[src/rtl/bp_pkg.sv]
// bp_pkg: shared definitions for the branch predictor.
//   - ctr_t       : 2-bit direction counter encoding (SN/WN/WT/ST)
//   - CTR_RESET   : counter value loaded on reset (weakly not-taken)
//   - *_DEF       : default widths for the predictor parameters
//   - next_counter: saturating step of a direction counter
package bp_pkg;

  localparam int unsigned PC_W_DEF   = 5;
  localparam int unsigned IDX_W_DEF  = 4;
  localparam int unsigned GHR_W_DEF  = 4;
  localparam int unsigned STAT_W_DEF = 16;

  typedef enum logic [1:0] {
    SN = 2'b00,
    WN = 2'b01,
    WT = 2'b10,
    ST = 2'b11
  } ctr_t;

  localparam ctr_t CTR_RESET = WN;

  function automatic ctr_t next_counter(input ctr_t c, input logic taken);
    ctr_t n;
    n = c;
    if (taken) begin
      if (c != ST) n = ctr_t'(c + 2'd1);
    end else begin
      if (c != SN) n = ctr_t'(c - 2'd1);
    end
    return n;
  endfunction

endpackage

[src/rtl/bp_sat_counter.sv]
// bp_sat_counter: W-bit incrementer that holds at all-ones.
//   clk_i   : clock
//   clr_ni  : synchronous active-low clear (wins over inc_i)
//   inc_i   : increment request
//   count_o : current count
module bp_sat_counter #(
  parameter int unsigned W = 16
) (
  input  logic         clk_i,
  input  logic         clr_ni,
  input  logic         inc_i,
  output logic [W-1:0] count_o
);

  logic [W-1:0] count_q, count_d;

  always_comb begin
    count_d = count_q;
    if (inc_i && (count_q != '1)) count_d = count_q + W'(1);
  end

  always_ff @(posedge clk_i) begin
    if (!clr_ni) count_q <= '0;
    else         count_q <= count_d;
  end

  assign count_o = count_q;

endmodule

[src/rtl/branch_predictor_unit.sv]
// branch_predictor_unit: 2-bit-counter branch predictor with tagged entries
// and a per-entry target, plus saturating branch/mispredict statistics.
//   clk, reset (sync, active-low)
//   pc_F -> prediction_F, target_F            : combinational fetch lookup
//   update_signal_E, pc_E, actual_outcome_E,
//   prediction_E, target_E                    : execute-stage training
//   mispredict_E                              : combinational mispredict flag
//   branch_count, mispredict_count            : saturating statistics
// Optional: define BP_GSHARE_EN to XOR a global history register into the
// counter index (tag/valid/target arrays stay PC-indexed).
module branch_predictor_unit
  import bp_pkg::*;
#(
  parameter int unsigned PC_W   = PC_W_DEF,
  parameter int unsigned IDX_W  = IDX_W_DEF,
  parameter int unsigned GHR_W  = GHR_W_DEF,
  parameter int unsigned STAT_W = STAT_W_DEF
) (
  input  logic              clk,
  input  logic              reset,
  input  logic [PC_W-1:0]   pc_F,
  output logic              prediction_F,
  output logic [PC_W-1:0]   target_F,
  input  logic              update_signal_E,
  input  logic [PC_W-1:0]   pc_E,
  input  logic              actual_outcome_E,
  input  logic              prediction_E,
  input  logic [PC_W-1:0]   target_E,
  output logic              mispredict_E,
  output logic [STAT_W-1:0] branch_count,
  output logic [STAT_W-1:0] mispredict_count
);

  localparam int unsigned DEPTH = 1 << IDX_W;
  localparam int unsigned TAG_W = PC_W - IDX_W;

  if (GHR_W > IDX_W) begin : g_bad_ghr
    $error("GHR_W must not exceed IDX_W");
  end

  ctr_t             cnt_q   [DEPTH];
  logic             valid_q [DEPTH];
  logic [TAG_W-1:0] tag_q   [DEPTH];
  logic [PC_W-1:0]  tgt_q   [DEPTH];

  logic [IDX_W-1:0] f_idx, e_idx, f_cidx, e_cidx;
  logic [TAG_W-1:0] f_tag, e_tag;
  logic             f_hit, e_hit;
  ctr_t             cnt_d;

  assign f_idx = pc_F[IDX_W-1:0];
  assign e_idx = pc_E[IDX_W-1:0];
  assign f_tag = pc_F[PC_W-1:IDX_W];
  assign e_tag = pc_E[PC_W-1:IDX_W];

`ifdef BP_GSHARE_EN
  logic [GHR_W-1:0] ghr_q, ghr_d;

  // Both lookup and update use the history as it stands before this edge.
  assign f_cidx = f_idx ^ IDX_W'(ghr_q);
  assign e_cidx = e_idx ^ IDX_W'(ghr_q);
  assign ghr_d  = GHR_W'({ghr_q, actual_outcome_E});

  always_ff @(posedge clk) begin
    if (!reset)               ghr_q <= '0;
    else if (update_signal_E) ghr_q <= ghr_d;
  end
`else
  assign f_cidx = f_idx;
  assign e_cidx = e_idx;
`endif

  assign f_hit        = valid_q[f_idx] && (tag_q[f_idx] == f_tag);
  assign prediction_F = f_hit && (cnt_q[f_cidx] inside {WT, ST});
  assign target_F     = prediction_F ? tgt_q[f_idx] : '0;

  assign e_hit        = valid_q[e_idx] && (tag_q[e_idx] == e_tag);
  assign mispredict_E = update_signal_E && (actual_outcome_E != prediction_E);

  // A fresh allocation starts on the weak side of the resolved direction.
  always_comb begin
    cnt_d = actual_outcome_E ? WT : WN;
    if (e_hit) cnt_d = next_counter(cnt_q[e_cidx], actual_outcome_E);
  end

  always_ff @(posedge clk) begin
    if (!reset) begin
      for (int unsigned i = 0; i < DEPTH; i++) begin
        cnt_q[i]   <= CTR_RESET;
        valid_q[i] <= 1'b0;
        tag_q[i]   <= '0;
        tgt_q[i]   <= '0;
      end
    end else if (update_signal_E) begin
      cnt_q[e_cidx]  <= cnt_d;
      valid_q[e_idx] <= 1'b1;
      tag_q[e_idx]   <= e_tag;
      if (actual_outcome_E) tgt_q[e_idx] <= target_E;
    end
  end

  bp_sat_counter #(.W(STAT_W)) u_branch_cnt (
    .clk_i   (clk),
    .clr_ni  (reset),
    .inc_i   (update_signal_E),
    .count_o (branch_count)
  );

  bp_sat_counter #(.W(STAT_W)) u_mispredict_cnt (
    .clk_i   (clk),
    .clr_ni  (reset),
    .inc_i   (mispredict_E),
    .count_o (mispredict_count)
  );

endmodule

[config.mk]
export PLATFORM = ihp-sg13g2
export DESIGN_NAME = branch_predictor_unit
export DESIGN_NICKNAME = d
export VERILOG_FILES = /design/src/rtl/bp_pkg.sv /design/src/rtl/bp_sat_counter.sv /design/src/rtl/branch_predictor_unit.sv
export SDC_FILE = /design/constraint.sdc
export NUM_CORES = 1
export LEC_CHECK = 0
export BUFFER_PORTS_ARGS = -buffer_cell sg13g2_buf_2
export CAP_MARGIN = 40
export CORE_MARGIN = 25
export CORE_UTILIZATION = 62
export CTS_BUF_LIST = sg13g2_buf_2 sg13g2_buf_4 sg13g2_buf_8
export CTS_CLUSTER_DIAMETER = 100
export CTS_CLUSTER_SIZE = 7
export DETAILED_ROUTE_END_ITERATION = 8
export GPL_ROUTABILITY_DRIVEN = 0
export PLACE_DENSITY = 0.83
export SLEW_MARGIN = 20
export SYNTH_ARGS = -nofsm -noshare
export SYNTH_HDL_FRONTEND = slang
export SYNTH_HIERARCHICAL = 1
export SYNTH_SLANG_ARGS = --single-unit
[constraint.sdc]
create_clock -name clk -period 1.83 [get_ports clk]
set_clock_uncertainty 0.2 [all_clocks]
set_input_delay 0.183 -clock clk [delete_from_list [all_inputs] [get_ports clk]]
set_output_delay 0.183 -clock clk [all_outputs]
set_load 0.01 [all_outputs]
[Word level (Yosys, flattened, before mapping)]
Memories as Yosys holds them, arrays and structs flattened.
Index checks and enable logic that the tools add are counted.
Operators by class
  add/sub/neg operators: 4
  multiplexer cells: 26
  eq/ne operators: 8
  reduce and logical (&&, ||, !) cells: 12
Operators by type and width (number)
  adder 16 x 1 -> 16 bit, second input constant: 2
  inequality test 16 bit, second input constant: 2
  2-to-1 mux 4 bit: 4
  2-to-1 mux 1 bit: 14
  2-to-1 mux 2 bit: 6
  2-to-1 mux 5 bit: 2
  logical AND 1 bit: 6
  OR reduction 5 bit: 1
  equality test 2 bit, second input constant: 2
  nonzero test 2 bit: 2
  adder 2 x 1 -> 2 bit, second input constant: 1
  equality test 1 bit: 2
  inequality test 2 bit, second input constant: 1
  OR reduction 1 bit: 2
  OR reduction 2 bit: 1
  subtractor 2 x 1 -> 2 bit, second input constant: 1
  inequality test 1 bit: 1
Storage, ports and cells
  output and inout port bits: 39
  register bits after elaboration: 32
  bits of input ports: 20
  memories: 4
  memory bits (writable): 144
  logic and storage cells: 56
Memories
  tgt_q: words 16, width 5, rd ports 1, clocked after memory_dff 0, wr ports 16, RTL line branch_predictor_unit.sv:44  | logic [PC_W-1:0] tgt_q [DEPTH];
  cnt_q: words 16, width 2, rd ports 2, clocked after memory_dff 0, wr ports 16, RTL line branch_predictor_unit.sv:41  | ctr_t cnt_q [DEPTH];
  tag_q: words 16, width 1, rd ports 2, clocked after memory_dff 0, wr ports 16, RTL line branch_predictor_unit.sv:43  | logic [TAG_W-1:0] tag_q [DEPTH];
  valid_q: words 16, width 1, rd ports 2, clocked after memory_dff 0, wr ports 16, RTL line branch_predictor_unit.sv:42  | logic valid_q [DEPTH];

[Depth between registers and ports, before layout]
Gate-level depths: netlist (run 1).
  depth after elaboration: 6
  gate-level depth with buffers: 11
  mapped depth without buffers: 6

[Modules after synthesis]
Netlist (run 1), hierarchy kept.
By module, submodules not included
  branch_predictor_unit: area an instance 15344.2 um^2, cells an instance 862, sequential area each 7054.4 um^2, instances 1
  bp_sat_counter: area an instance 1506.0 um^2, cells an instance 91, sequential area each 783.8 um^2, instances 2

[Worst setup path after synthesis (run 1)]
OpenSTA, ideal clock, no wires.
  path kind: input port to output port
  start point: in pc_F[0]
  end point: out target_F[0]
  required time: 1.447 ns
  cell stages on the path: 7
  arrival: 1.196 ns
  buffers on the path: 2
  setup slack: 0.251 ns
  cells stage by stage: buf_2 -> buf_8 -> mux4_1 -> mux2_1 -> or2_1 -> mux4_1 -> nor2b_1
On the way
  cells in the longest elaborated chain, start to end: 5
  elaborated cells between the ends (all ways): 11
  classes of those cells: eq/ne: 3; mux: 1; reduce/logical: 3; memory: 4
RTL lines
  start: declaration: RTL line branch_predictor_unit.sv:21  | input logic [PC_W-1:0] pc_F,
  memory (16 x 2 bit) or memory (16 x 1 bit) (tied branches)
  equality test 2 bit or equality test 1 bit (tied branches): RTL line branch_predictor_unit.sv:74, branch_predictor_unit.sv:73
  nonzero test 2 bit or logical AND 1 bit (tied branches): RTL line branch_predictor_unit.sv:74, branch_predictor_unit.sv:73
  logical AND 1 bit: RTL line branch_predictor_unit.sv:74  | assign prediction_F = f_hit && (cnt_q[f_cidx] inside {WT, ST});
  2-to-1 mux 5 bit (*): RTL line branch_predictor_unit.sv:75  | assign target_F = prediction_F ? tgt_q[f_idx] : '0;
  end: declaration: RTL line branch_predictor_unit.sv:23  | output logic [PC_W-1:0] target_F,
Mark *: on every way between the ends. The rest lies on a longest branch, timed or not.

==> impl_metrics.ini, run 1 <==
[run_status]
status = finished, violations left
violations = max-fanout violations, negative setup slack

[logic_synthesis]
ys_seq_area_frac = 0.4697
yosys_warnings = 5
netlist_instances = 1044
netlist_area_um2 = 18360
synth_ff_type = dfrbpq_1
synth_seq_cells = 176
synthDistinctLibCells = 37
syn_avg_cell_area_um2 = 17.58

[clock_network]
cts_sinks = 176
clk_latency_ns = 0.31
clkTransAtPathRegs_ns = 0.03
numCtsBuffers = 49
cts_tree = built
cts_root_buffer = buf_8
htree_levels = 5
clock_path_buffers = 3

[placed_design]
place_ws_ns = -0.01697
hpwl_mm = 27.82
port_buffers = 58

[floorplanning]
taps = 0
rows = 45
die_x_um = 222.1
die_height_um = 222.1
core_area_um2 = 29150
top_level_ports = 59
initial_core_util = 0.6298
die-area_um2 = 49310

[hold_path]
hold_class = reg2reg

[sta]
setup_violations = 5
fin_ws_ns = -0.01203
final-hold-violation-count = 0
hold_ws_ns = 0.08814
final.setup.tns_ns = -0.03097
slew_headroom = 0.8379
fmax_ghz = 0.5429
post-route-min-period_ns = 1.842
drv_fanout = 1
rsz0062_at_grt = yes
slew_violations = 0
period_share = 1.007
worstMarginPinSlew_ns = 0.4065

[setup_path]
crit_type = reg2out
crit_fanout = 6
crit_top_cell = mux4_1
critPathCaptureType = primary output
slowest_delay_ns = 0.21
crit_path_top_delay_cell = mux4_1
reg2reg_slack_ns = 0.14
start_kind = flip-flop
worstPathRequired_ns = 1.45
worstPathCellList = nand2_2 > mux4_1 > mux2_1 > nand2b_1 > mux4_1 > buf_8 > nor2b_2 > buf_2
cp_data_arrival_time_ns = 1.46

[drt]
vias = 8666
post_drt_via_cell_ratio = 6.239
route.detailed.drc = 0
routedWlPerCell_um = 27.02
wl_mm = 37.53
antenna_left = 0
drt_iter0_drc = 680
first_pass_iters = 4

[power]
clkPwrFrac = 0.357
pwr-share-comb = 0.056
swShare = 0.1670
seq_power_share = 0.588
p_per_area_nw_per_um2 = 416.6
intPower_w = 0.007429
netSwitchingPower_w = 0.001490
ir_drop_mv = 8.700
p_leak_nw = 626.9

[job]
drv_cap = 0

[final_layout]
drive_gt1_frac = 0.1389
layout.nets = 1395
diodes = 0
final_cell_mix = o21ai_1 (205), tiehi (176), nand2_1 (167)
fin_util = 0.7346
syn_to_final_growth_pct = 16.65
final_common_cell = o21ai_1

[grt]
grt_pass1_wl_mm = 57.78
grt_antenna_before_repair = 0
grt_max_degree = 17
grt_usage = 0.1008
overflow = 0
grt_pass1_vias = 8519
-- power by group through the flow --
stage	clock network [W]	logic (W)	registers, W
floorplan	0	0.000409	0.00528
global placement	0	0.000455	0.00528
detailed placement	0	0.000462	0.00528
CTS	0.00317	0.000478	0.00524
global route	0.00334	0.000531	0.00524
finish	0.00318	0.000497	0.00524
-- worst paths after layout --
kind | startpoint | to | depth (start not counted)
worst max-delay path | valid_q[4] | target_F[3] | 8
worst min-delay path | tgt_q[3][1] | tgt_q[3][1] | 2
worst max register to register | tag_q[1] | cnt_q[13][1] | 8
worst min register to register | tgt_q[3][1] | tgt_q[3][1] | 2
-- area by class of cell --
class	count	area, µm²
clock buffer	49	1156
clock inverter	16	87.09
fill	1214	7737
inverter	22	119.8
multi-input combinational	746	8261
sequential	176	8671
tie	176	1277
timing repair buffer	204	1840
-- per-stage QoR --
| stage | area [µm²] | cells | power (W) |
|---|---|---|---|
| detailed placement | 19840 | 1304 | 0.005745 |
| finish | 21410 | 1389 | 0.008919 |
| floorplan | 19610 | 1217 | 0.005685 |
| global route | 21410 | 1389 | 0.009117 |
| global placement | 19840 | 1304 | 0.005737 |
| CTS | 21360 | 1387 | 0.008887 |
-- per-layer routing --
| layer | track usage | vias up | part of all wire | routed length, µm |
|---|---|---|---|---|
| Metal1 | - | 4349 | - | - |
| Metal2 | 0.2583 | 3973 | 0.51 | 19180 |
| Metal3 | 0.1534 | 340 | 0.43 | 16270 |
| Metal4 | 0.003161 | 4 | 0.055 | 2068 |
| Metal5 | 0 | - | 0.00048 | 18 |
-- critical path: cells and delay by family (launching register included) --
| kind | cells | cell delay (ns) |
|---|---|---|
| muxes | 3 | 0.56 |
| and+or+nand+nor | 3 | 0.21 |
| DFF | 1 | 0.19 |
| buffers and inverters | 2 | 0.19 |
-- sequential cells by signal, indices dropped and copies added, names as in the netlist --
name	count
cnt_q	32
tag_q	16
tgt_q	80
u_branch_cnt/count_o	16
u_mispredict_cnt/count_o	16
valid_q	16
-- Yosys cell counts (9+ instances only) --
master	n	share of area
o21ai_1	205	0.10
dfrbpq_1	176	0.47
nand2_1	171	0.068
nand3_1	71	0.035
mux4_1	46	0.095
buf_1	33	0.013
nor2_1	32	0.013
buf_2	31	0.015
nand2b_1	29	0.014
and2_1	26	0.013
a21oi_1	24	0.012
inv_1	22	0.0065
mux2_1	18	0.018
nor3_1	17	0.0084
nand4_1	16	0.0095
nand3b_1	15	0.010
buf_8	14	0.018
a21o_1	12	0.0083
buf_4	11	0.0087
nor2_2	10	0.0059
and4_1	9	0.0071
nor2b_1	9	0.0044
-- repair_timing --
item | in CTS | in global routing
pin swaps | 2 | 3
setup endpoints to repair | 6 | 18
hold endpoints to repair | 42 | 0
setup buffers | 11 | 2
hold buffers | 7 | 0
resized for setup | 31 | 9
-- cell families after synthesis --
| logic type | Yosys count | synth area share |
|---|---|---|
| flip-flops | 176 | 0.4697 |
| other | 3 | 0.001186 |
| buffers and inverters | 119 | 0.08135 |
| AND/OR/NAND/NOR | 430 | 0.2055 |
| AO/OA/AOI/OAI | 249 | 0.1266 |
| XOR/XNOR | 3 | 0.002372 |
| multiplexers | 64 | 0.1133 |
No activity file was read; power rests on OpenSTA's default activity.
==> run 2, diff against run 1 <==
REMOVE_ABC_BUFFERS = 1   (was unset)
clock period = 1.9 ns   (was 1.83 ns; I/O delays follow)
==> run 2 against run 1 <==
  * The flow still finishes with violations (max-fanout violations, negative setup slack)
  * Critical endpoint is now target_F[0]
  * Sequential power shrank 4%
  * Core utilization increased by 0.26 points
  * Largest power group unchanged
  * Clock power shrank 5%
==> impl_metrics.ini, run 2 (synthesized netlist as in run 1, its figures left out) <==
[run_status]
status = finished, violations left
violations = max-fanout violations, negative setup slack

[final_layout]
diodes = 0
syn_to_final_growth_pct = 17.06
fin_area_um2 = 21490
drive_gt1_frac = 0.1479
largest_reg_flops = 80
layout.nets = 1399
final_cell_mix = o21ai_1 (205), tiehi (176), nand2_1 (162)
fillerInstances = 1215
final_common_cell = o21ai_1
largest_register = tgt_q
top_regs = tgt_q (80), cnt_q (32)

[clock_network]
clkTransAtPathRegs_ns = 0.03
htree_levels = 5
cts_root_buffer = buf_8
numCtsBuffers = 49
cts_sinks = 176
clk_latency_ns = 0.31
clock_path_buffers = 3
cts_tree = built

[placed_design]
place_ws_ns = -0.02150
hpwl_mm = 27.44
port_buffers = 58
placed_area_um2 = 19850

[drt]
first_pass_iters = 5
metal3WireLength_mm = 15.76
route.detailed.drc = 0
wl_metal2_mm = 18.30
drt_iter0_drc = 593
post_drt_via_cell_ratio = 6.199
wl_mm = 36.07
routed-wl-metal4_mm = 1.951
routedWlPerCell_um = 25.89
vias = 8635
antenna_left = 0

[power]
clkPwrFrac = 0.354
total_power_w = 0.008562
pwr-share-comb = 0.056
seq_power_share = 0.590
intPower_w = 0.007160
ir_drop_mv = 9.754
p_per_area_nw_per_um2 = 398.5
swShare = 0.1637
p_leak_nw = 623.5
netSwitchingPower_w = 0.001402

[sta]
post-route-min-period_ns = 1.914
final-hold-violation-count = 0
rsz0062_at_grt = yes
setup_violations = 1
worstMarginPinSlew_ns = 0.4165
hold_ws_ns = 0.07113
period_share = 1.007
drv_fanout = 1
final.setup.tns_ns = -0.01390
slew_violations = 0
slew_headroom = 0.8339
fmax_ghz = 0.5225
fin_ws_ns = -0.01390

[grt]
grt_max_degree = 17
overflow = 0
grt_pass1_vias = 8469
grt_antenna_before_repair = 0
grt_pass1_wl_mm = 56.40
grt_usage = 0.09772

[floorplanning]
die-area_um2 = 49310
taps = 0
die_x_um = 222.1
rows = 45
initial_core_util = 0.6298
core_area_um2 = 29150
die_height_um = 222.1
top_level_ports = 59

[job]
drv_cap = 0

[setup_path]
start_kind = flip-flop
critPathCaptureType = primary output
crit_fanout = 6
worstPathRequired_ns = 1.51
crit_type = reg2out
cp_data_arrival_time_ns = 1.52

[hold_path]
hold_class = in2reg
==> run 2: worst paths after layout <==
check	from	to	slack, ns	cells past startpoint
hold reg to reg	tgt_q[11][1]	tgt_q[11][1]	0.09	2
setup reg to reg	tag_q[14]	cnt_q[4][1]	0.13	9
setup / recovery	cnt_q[12][1]	target_F[0]	-0.01	8
hold / removal	update_signal_E	u_branch_cnt/count_o[0]	0.07	4
==> run 2: power groups by stage <==
stage | clock [W] | sequential, W | combinational (W)
after floorplan | 0 | 0.00508 | 0.000236
after global placement | 0 | 0.00509 | 0.000443
after detailed placement | 0 | 0.00509 | 0.000450
after CTS | 0.00304 | 0.00505 | 0.000463
after global routing | 0.00320 | 0.00505 | 0.000517
final | 0.00303 | 0.00505 | 0.000481
==> run 2: cell type report <==
class,instances,area (µm²),share of cell area
Timing Repair Buffer,208,1903,0.08858
Inverter,22,119.8,0.005573
Tie cell,176,1277,0.05944
Clock inverter,16,87.09,0.004053
Multi-Input combinational cell,746,8266,0.3847
Sequential cell,176,8678,0.4039
Clock buffer,49,1156,0.05379
==> run 2: timing repair <==
item | 4_1_cts | 5_1_grt
setup endpoints to repair | 6 | 6
resized for setup | 13 | 32
hold endpoints to repair | 42 | 0
hold buffers | 8 | 0
setup buffers | 1 | 19
pin swaps | 0 | 1
==> run 2: worst max-delay path, cell delays in order, from the launching register on <==
cell	delay [ns]
dfrbpq_2	0.21
nand2_2	0.06
mux4_1	0.20
mux2_1	0.14
or2_1	0.12
mux4_1	0.20
buf_8	0.10
nor2b_2	0.08
buf_2	0.11
==> run 2: through the flow <==
stage | utilization | cells
after floorplan | - | 1120
after global placement | 0.6807 | 1299
after detailed placement | 0.6810 | 1300
after CTS | 0.7294 | 1374
after global routing | 0.7372 | 1393
final | 0.7372 | 1393
==> run 2: metal layers <==
metal,part of all wire,vias to the layer above,GRT usage
Metal1,-,4364,-
Metal2,0.51,3908,0.2435
Metal3,0.44,352,0.1539
Metal4,0.054,11,0.003251
Metal5,0.0017,-,0
==> run 3, diff against run 2 <==
HOLD_SLACK_MARGIN = 0.15   (was unset)
==> run 3 against run 2 <==
  * The flow still finishes with violations (max-fanout violations, negative setup slack)
  * Critical path depth unchanged
  * Global-route usage increased by 3.6 points
  * Sequential power about the same
  * Core utilization increased by 7.6 points
  * Critical endpoint is now target_F[4]
  * Combinational power increased by 17%
  * Via count increased by 24%
  * Final cell count increased by 9.3%
  * Sequential share of layout area decreased by 3.9 points
==> impl_metrics.ini, run 3 (synthesized netlist as in run 1, its figures left out) <==
[drt]
drt_iter0_drc = 1164
antenna_left = 0
wl_metal2_mm = 23.75
routed-wl-metal4_mm = 6.891
metal3WireLength_mm = 19.85
vias = 10740
first_pass_iters = 5
post_drt_via_cell_ratio = 7.049
routedWlPerCell_um = 33.34
wl_mm = 50.78
route.detailed.drc = 0

[final_layout]
fin_area_um2 = 23720
layout.nets = 1529
drive_gt1_frac = 0.1287
syn_to_final_growth_pct = 29.20
largest_register = tgt_q
top_regs = tgt_q (80), cnt_q (32)
final_common_cell = o21ai_1
multiInputGateArea_um2 = 8266
final_cell_count_no_fill = 1523
final_cell_mix = o21ai_1 (205), tiehi (176), nand2_1 (168)
fillerInstances = 942
largest_reg_flops = 80
fin_util = 0.8136
seq_area_um2 = 8651
diodes = 0

[power]
ir_drop_mv = 20.45
p_per_area_nw_per_um2 = 369.5
p_leak_nw = 558.5

[sta]
setup_violations = 6
fmax_ghz = 0.5119
final-hold-violation-count = 0
period_share = 1.028
drv_fanout = 1
post-route-min-period_ns = 1.953
slew_headroom = 0.8347
slew_violations = 0
worstMarginPinSlew_ns = 0.4144
rsz0062_at_grt = yes
fin_ws_ns = -0.05341

[grt]
grt_max_degree = 17
overflow = 0
grt_pass1_wl_mm = 75.57
grt_pass1_vias = 10190
grt_antenna_before_repair = 0
grt_usage = 0.1342

[job]
drv_cap = 0

[setup_path]
crit_type = reg2out
worstPathCellList = nand2_1 > mux4_1 > mux2_1 > or2_1 > mux4_1 > buf_8 > nor2b_2 > buf_2
reg2reg_slack_ns = 0.08
crit_fanout = 6
start_kind = flip-flop
r2r_cells = 8
crit_top_cell = mux4_1
worstPathRequired_ns = 1.51
r2r_start = tag_q[0]
slowest_delay_ns = 0.25
cp_data_arrival_time_ns = 1.56
critPathCaptureType = primary output
crit_path_top_delay_cell = dfrbpq_1
r2r-end = cnt_q[14][1]

[hold_path]
hold_class = reg2reg
hold_path_end = tgt_q[11][2]
min_from = tgt_q[11][2]
holdPathStages = 2

[floorplanning]
taps = 0
rows = 45
top_level_ports = 59
core_area_um2 = 29150
initial_core_util = 0.6298
die-area_um2 = 49310
die_x_um = 222.1
die_height_um = 222.1

[placed_design]
port_buffers = 58
hpwl_mm = 27.44
place_inst = 1300
placed_area_um2 = 19850

[run_status]
violations = max-fanout violations, negative setup slack
status = finished, violations left

[clock_network]
cts_root_buffer = buf_8
numCtsBuffers = 49
cts_sinks = 176
clock_path_buffers = 3
htree_levels = 5
clkTransAtPathRegs_ns = 0.03
clk_latency_ns = 0.32
cts_tree = built
-- run 3: cell types whose count changed in the layout (fill, tap and decap cells not counted), sizes merged --
cell	before	now
buf	249	236
dlygate4sd3	8	151
-- run 3: routing by layer --
| metal | up-vias | global-route usage | share of wire |
|---|---|---|---|
| Metal5 | - | 0.0005728 | 0.0058 |
| Metal3 | 958 | 0.1846 | 0.39 |
| Metal2 | 5094 | 0.3476 | 0.47 |
| Metal1 | 4632 | - | - |
| Metal4 | 51 | 0.02465 | 0.14 |
-- run 3: report_power, final --
part / total [W] / internal (W) / switching, W
logic: 0.000561 / 0.000252 / 0.000309
clock network: 0.00315 / 0.00192 / 0.00124
registers: 0.00505 / 0.00502 / 0.0000238
-- run 3: cell type report --
| cell class | count | share of cell area |
|---|---|---|
| flip-flops and latches | 176 | 0.3648 |
| clock buffers | 49 | 0.04873 |
| multi-input cells | 746 | 0.3486 |
| tie cells | 176 | 0.05386 |
| repair buffers | 338 | 0.1753 |
| inverters | 22 | 0.005126 |
| clock inverters | 16 | 0.003672 |
-- run 3: worst max-delay path by stage --
stage	cells past startpoint	slack (ns)	endpoint	from
finish	8	-0.05	target_F[4]	cnt_q[10][1]
global route	8	-0.13	target_F[2]	valid_q[1]
floorplan	6	-0.65	cnt_q[0][1]	pc_E[1]
global placement	9	0.10	cnt_q[10][0]	pc_E[0]
detailed placement	12	-0.02	cnt_q[4][1]	pc_E[0]
CTS	8	0.004	target_F[2]	valid_q[2]
-- run 3: repair_timing --
item                       in CTS  in global routing
setup buffers                   1                  6
hold buffers                  151                  0
pin swaps                       0                  2
hold endpoints to repair      139                  0
gates resized for setup        13                 23
setup endpoints to repair       6                 14
-- run 3: worst max-delay path, delay by kind of cell (launching register included) --
family | cells | cell delay, ns
mux | 3 | 0.55
simple gates | 3 | 0.28
flops | 1 | 0.25
buf+inv | 2 | 0.19
-- run 3: metrics by stage --
stage / power [W] / TNS, ns / setup slack [ns] / hold WS (ns)
6_report: 0.008762 / -0.2689 / -0.05341 / 0.1567
3_5_place_dp: 0.005539 / -0.05707 / -0.02150 / 0.08617
5_1_grt: 0.008922 / -0.7757 / -0.1346 / 0.1758
4_1_cts: 0.008591 / 0 / 0.003855 / 0.1502
2_1_floorplan: 0.005317 / -20.01 / -0.6511 / 0.06567
3_3_place_gp: 0.005531 / 0 / 0.1034 / 0.08144
